**src/rtl/gcd_lcm_pkg.sv**
```systemverilog
// Shared types and constants for the GCD/LCM coprocessor and the main decoder.
package gcd_lcm_pkg;

  localparam int DEFAULT_WIDTH = 32;

  localparam logic [6:0] OP_GCD = 7'b0000000;
  localparam logic [6:0] OP_LCM = 7'b0000001;

  typedef enum logic [2:0] {
    IDLE = 3'd0,
    GCD  = 3'd1,
    DIV  = 3'd2,
    MUL  = 3'd3,
    DONE = 3'd4
  } state_t;

endpackage

```
**src/rtl/gcd_lcm_unit_divider.sv**
```systemverilog
// Restoring divider: one quotient bit per cycle, WIDTH cycles after start.
module restoring_divider #(
  parameter int WIDTH = 32
) (
  input  logic             clk,
  input  logic             reset,
  input  logic             start,
  input  logic [WIDTH-1:0] dividend,
  input  logic [WIDTH-1:0] divisor,
  output logic [WIDTH-1:0] quotient,
  output logic [WIDTH-1:0] remainder,
  output logic             done
);

  localparam int CW = $clog2(WIDTH + 1);

  logic [CW-1:0]  cnt;
  logic [WIDTH:0] rem_sh;
  logic [WIDTH:0] diff;
  logic           fits;

  assign rem_sh = {remainder, quotient[WIDTH-1]};
  assign diff   = rem_sh - {1'b0, divisor};
  // rem_sh < 2*divisor, so the borrow bit alone tells whether the subtract fits.
  assign fits   = ~diff[WIDTH];

  // High during the cycle whose closing edge takes the final step; the
  // quotient is complete from the following cycle on.
  assign done = (cnt == CW'(1));

  always_ff @(posedge clk) begin
    if (reset) begin
      cnt       <= '0;
      quotient  <= '0;
      remainder <= '0;
    end else if (start) begin
      cnt       <= CW'(WIDTH);
      quotient  <= dividend;
      remainder <= '0;
    end else if (cnt != '0) begin
      cnt       <= cnt - CW'(1);
      remainder <= fits ? diff[WIDTH-1:0] : rem_sh[WIDTH-1:0];
      quotient  <= {quotient[WIDTH-2:0], fits};
    end
  end

endmodule

```
**src/rtl/gcd_lcm_unit.sv**
```systemverilog
// Multi-cycle GCD/LCM coprocessor: binary Stein GCD, then lcm = (a / g) * b.
module gcd_lcm_unit
  import gcd_lcm_pkg::*;
#(
  parameter int WIDTH = DEFAULT_WIDTH
) (
  input  logic             clk,
  input  logic             reset,
  input  logic             start,
  input  logic             lcm_sel,
  input  logic [WIDTH-1:0] a,
  input  logic [WIDTH-1:0] b,
  output logic             busy,
  output logic             done,
  output logic [WIDTH-1:0] result,
  output logic             overflow,
  output state_t           fsm_state
);

  localparam int KW = $clog2(WIDTH + 1);

  state_t             state, state_n;
  logic [WIDTH-1:0]   x, x_n, y, y_n;
  logic [KW-1:0]      k, k_n;
  logic [WIDTH-1:0]   a_q, a_q_n, b_q, b_q_n;
  logic               lcm_q, lcm_q_n;
  logic [WIDTH-1:0]   result_n;
  logic               overflow_n;
  logic [WIDTH-1:0]   g;
  logic               div_start;
  logic [WIDTH-1:0]   div_quo;
  logic [WIDTH-1:0]   div_rem_unused;
  logic               div_done;
  logic [2*WIDTH-1:0] prod;

  assign g    = x << k;
  assign prod = {{WIDTH{1'b0}}, div_quo} * {{WIDTH{1'b0}}, b_q};

  restoring_divider #(.WIDTH(WIDTH)) u_div (
    .clk       (clk),
    .reset     (reset),
    .start     (div_start),
    .dividend  (a_q),
    .divisor   (g),
    .quotient  (div_quo),
    .remainder (div_rem_unused),
    .done      (div_done)
  );

  always_ff @(posedge clk) begin
    if (reset) begin
      state    <= IDLE;
      x        <= '0;
      y        <= '0;
      k        <= '0;
      a_q      <= '0;
      b_q      <= '0;
      lcm_q    <= 1'b0;
      result   <= '0;
      overflow <= 1'b0;
    end else begin
      state    <= state_n;
      x        <= x_n;
      y        <= y_n;
      k        <= k_n;
      a_q      <= a_q_n;
      b_q      <= b_q_n;
      lcm_q    <= lcm_q_n;
      result   <= result_n;
      overflow <= overflow_n;
    end
  end

  always_comb begin
    state_n    = state;
    x_n        = x;
    y_n        = y;
    k_n        = k;
    a_q_n      = a_q;
    b_q_n      = b_q;
    lcm_q_n    = lcm_q;
    result_n   = result;
    overflow_n = overflow;
    div_start  = 1'b0;
    case (state)
      IDLE: begin
        if (start) begin
          a_q_n   = a;
          b_q_n   = b;
          lcm_q_n = lcm_sel;
          x_n     = a;
          y_n     = b;
          k_n     = '0;
          if (a == '0 || b == '0) begin
            // With one operand zero, a|b is the other one (or zero).
            result_n   = lcm_sel ? '0 : (a | b);
            overflow_n = 1'b0;
            state_n    = DONE;
          end else begin
            state_n = GCD;
          end
        end
      end
      GCD: begin
        if (x == y) begin
          if (lcm_q) begin
            div_start = 1'b1;
            state_n   = DIV;
          end else begin
            result_n   = g;
            overflow_n = 1'b0;
            state_n    = DONE;
          end
        end else if (!x[0] && !y[0]) begin
          x_n = x >> 1;
          y_n = y >> 1;
          k_n = k + KW'(1);
        end else if (!x[0]) begin
          x_n = x >> 1;
        end else if (!y[0]) begin
          y_n = y >> 1;
        end else if (x > y) begin
          x_n = (x - y) >> 1;
        end else begin
          y_n = (y - x) >> 1;
        end
      end
      DIV: begin
        if (div_done) state_n = MUL;
      end
      MUL: begin
        result_n   = prod[WIDTH-1:0];
        overflow_n = |prod[2*WIDTH-1:WIDTH];
        state_n    = DONE;
      end
      DONE:    state_n = IDLE;
      default: state_n = IDLE;
    endcase
  end

  assign busy      = (state != IDLE);
  assign done      = (state == DONE);
  assign fsm_state = state;

endmodule

```
**config.mk**
```make
export PLATFORM = asap7
export DESIGN_NAME = gcd_lcm_unit
export DESIGN_NICKNAME = d
export VERILOG_FILES = /design/src/rtl/gcd_lcm_pkg.sv /design/src/rtl/gcd_lcm_unit_divider.sv /design/src/rtl/gcd_lcm_unit.sv
export SDC_FILE = /design/constraint.sdc
export NUM_CORES = 2
export LEC_CHECK = 0
export ABC_AREA = 1
export BUFFER_PORTS_ARGS = -buffer_cell BUFx2_ASAP7_75t_R
export CAP_MARGIN = 40
export CORE_MARGIN = 1
export CORE_UTILIZATION = 45
export CORNER = BC
export DETAILED_ROUTE_END_ITERATION = 6
export SETUP_SLACK_MARGIN = 5.0
export SLEW_MARGIN = 15
export SYNTH_ARGS = -nofsm -noshare
export SYNTH_HDL_FRONTEND = slang
export SYNTH_HIERARCHICAL = 1
export SYNTH_MINIMUM_KEEP_SIZE = 0
export SYNTH_SLANG_ARGS = --single-unit
```
**constraint.sdc**
```tcl
# times in ps, capacitances in fF
create_clock -name clk -period 960 [get_ports clk]
set_input_delay 96 -clock clk [delete_from_list [all_inputs] [get_ports clk]]
set_output_delay 96 -clock clk [all_outputs]
set_load 1 [all_outputs]
```
==> results.tsv <==
metric	value	unit
start_util	45.3	%
track_usage	13.6	%
wl_per_cell	2.71	um
grt_pass1_vias	56500	
yosysMostFrequentCell	INVx1	
synth-main-ff-cell	DFFHQNx1	
vias	60100	
cts_resized	0	
clk_latency	71	ps
synth_cells	7798	
max_cap_viol_count	0	
place_congestion	0.634	
synth_comb_area_leader	simple AND/OR/NAND/NOR gates	
timing.setup.tns	0	ps
placed_area	805	um^2
ys_seq_area_share	8.82	%
timing.rr.start	u_div/quotient[11]	
final-hold-violation-count	0	
fin_area	812	um^2
final_layout_size_suffix_gt1_share	18.9	%
syn_nets	8750	
synth_commonest_cells	INVx1 (2138), NOR2x1 (1342), FAx1 (884), AO21x1 (480), AND2x2 (382)	
whs	39.5	ps
cp_slowest_cell	INVx1	
grt_setup_unrepaired	false	
wl	22.0	mm
n_antenna_cell	0	
path_delay_family	adder cells	
cp-end-kind	register	
crit_cells	35	
htreeDepth	1	
start_kind	register	
powerDensity	4500	nW/um^2
die_x	44.1	um
rows	155	
ant_nets	0	
cts_tree	done	
r2r-end	overflow	
startpoint	u_div/quotient[11]	
path_buf_inv	11	
postCtsSetupRepairBufs	0	
vias_per_cell	7.42	
pin_count	106	
maxSlewViolCount	0	
ys_seq_elements	241	
dr.pass1.iters	4	
clockBufferDepth	3	
grt_overflow_total	0	
dp_hpwl	18.7	mm
fin_crit_sh	89.7	%
die_area	1940	um^2
arrival	918	ps
avgSynthCellArea	0.102	um^2
path_clk_slew	16	ps
fin_skew	9.28	ps
worst_slew_pin_slew	242	ps
critPathRequiredTime	1017	ps
setup_violations	0	
rrSetupSlack	99	ps
cp_slowest_stage_delay	56	ps
postCtsHoldBufs	0	
grt_max_degree	64	
worst-setup-path-type	register to register	
area_growth	1.98	%
p_leak	0.578	uW
io_buffer_count	105	
cp-endpoint	overflow	
worstPathMaxFanout	11	
die_h	44.1	um
drc_errors	0	
synth_cell_types	40	
crit_top_cell	INVx1	
async_flop_share	0	%
yosysWarnings	33	
synth-adder-area-share	22.9	%
fmaxAchievable	1160	MHz
synth_top_area_share	22.7	%
synth_compound_area_share	20.3	%
cts_root_buffer	BUFx8	
slew_headroom	24.4	%
yosys.area_share.simple	25.8	%
synth_area_leaders	FAx1 (23%), NOR2x1 (15%), INVx1 (12%), DFFHQNx1 (8.8%), XOR2x2 (5.8%)	
grt_pass1_wl	33.2	mm
synth_xor_area_share	7.05	%
coreArea	1760	um^2
hold_class	input pin to register	
nets	8657	
cts_buffers	16	
rr_worst_depth	35	
syn_area	796	um^2
fin_crit	861	ps
dr.first_iter.drc_count	1147	
vdd_drop_max	2.79	mV
yosys.area.top_type	FAx1	
whs_path_depth	2	
clock-sinks	241	
status	complete, no violations	
per-stage QoR:
step	total power (uW)	instances	setup slack, ps	util [%]
after floorplan	2970	7798	176	-
after global placement	3280	8057	117	45.6
after detailed placement	3300	8072	113	45.8
after CTS	3630	8099	109	46.2
after global routing	3760	8102	61.5	46.2
final	3660	8102	98.9	46.2
area by class of cell:
type / count / area (um^2)
clock buffer: 21 / 5.72
clock inverter: 6 / 1.09
fill: 9749 / 946
inverter: 2147 / 94.2
multi-input combinational: 5054 / 606
sequential: 241 / 70.3
tap: 388 / 11.3
timing repair buffer: 245 / 23.9
how the worst min path moves through the flow:
stage	start	end	slack, ps
4_1_cts	reset	result[9]	34
2_1_floorplan	result[21]	result[21]	41
3_3_place_gp	result[14]	result[14]	42
3_5_place_dp	result[13]	result[13]	42
6_report	reset	result[9]	40
5_1_grt	reset	result[9]	35
cell usage in the layout, fill, tap and decap left out, drive strengths merged:
cell type,Yosys,final
NOR2,1350,1350
OR5,11,11
AO32,31,31
XNOR2,61,61
NAND3,26,26
AO22,46,46
AOI221,27,27
NAND2,349,349
OA211,51,51
XOR2,289,289
OAI21,243,243
FA,884,884
NOR3,8,8
AND3,134,134
AND2,382,382
OA21,329,329
CKINVDC,0,2
DFFHQN,241,241
OR3,3,3
OAI22,3,3
AO21,480,480
OR4,14,14
AOI211,4,4
MAJ,17,17
OA22,3,3
INV,2147,2151
AOI22,5,5
AOI21,234,234
BUF,356,266
OR2,19,19
AO221,47,47
AND5,4,4
power breakdown:
part / switching [uW] / total, uW / internal [uW]
Clock: 160 / 331 / 172
Sequential: 106 / 614 / 508
Combinational: 1590 / 2710 / 1120
per-layer routing:
| metal | GRT usage [%] | vias to the layer above | wire (um) |
|---|---|---|---|
| M1 | - | 21000 | - |
| M2 | 30.9 | 34700 | 7290 |
| M3 | 29.0 | 4049 | 11200 |
| M4 | 3.82 | 305 | 2920 |
| M5 | 2.32 | 6 | 598 |
| M6 | 0 | 0 | 14 |
| M7 | 0 | - | 0 |
kinds of logic (layout without fill, tap and decap cells):
family / Yosys count / count (layout)
adders and majority gates: 901 / 901
buffers and inverters: 2503 / 2419
AOI/OAI and AO/OA: 1503 / 1503
DFF: 241 / 241
xor gates and xnor gates: 350 / 350
and+or+nand+nor: 2300 / 2300
sequential cells by signal, summed over array words and instances (netlist names), 32 cells and up:
| signal | count |
|---|---|
| u_div/remainder | 32 |
| u_div/quotient | 32 |
| result | 32 |
| y | 32 |
| a_q | 32 |
| x | 32 |
| b_q | 32 |
worst register-to-register path: cells and delay by family (launching register included):
family                   cells  stage delay [ps]
AND/OR/NAND/NOR              7               85
AO/OA/AOI/OAI                8              160
buffers and inverters       11              250
adder cells (fa/ha/maj)      8              286
flip-flops                   1               36
XOR/XNOR                     1               33
Power figures use the tool's default switching activity.
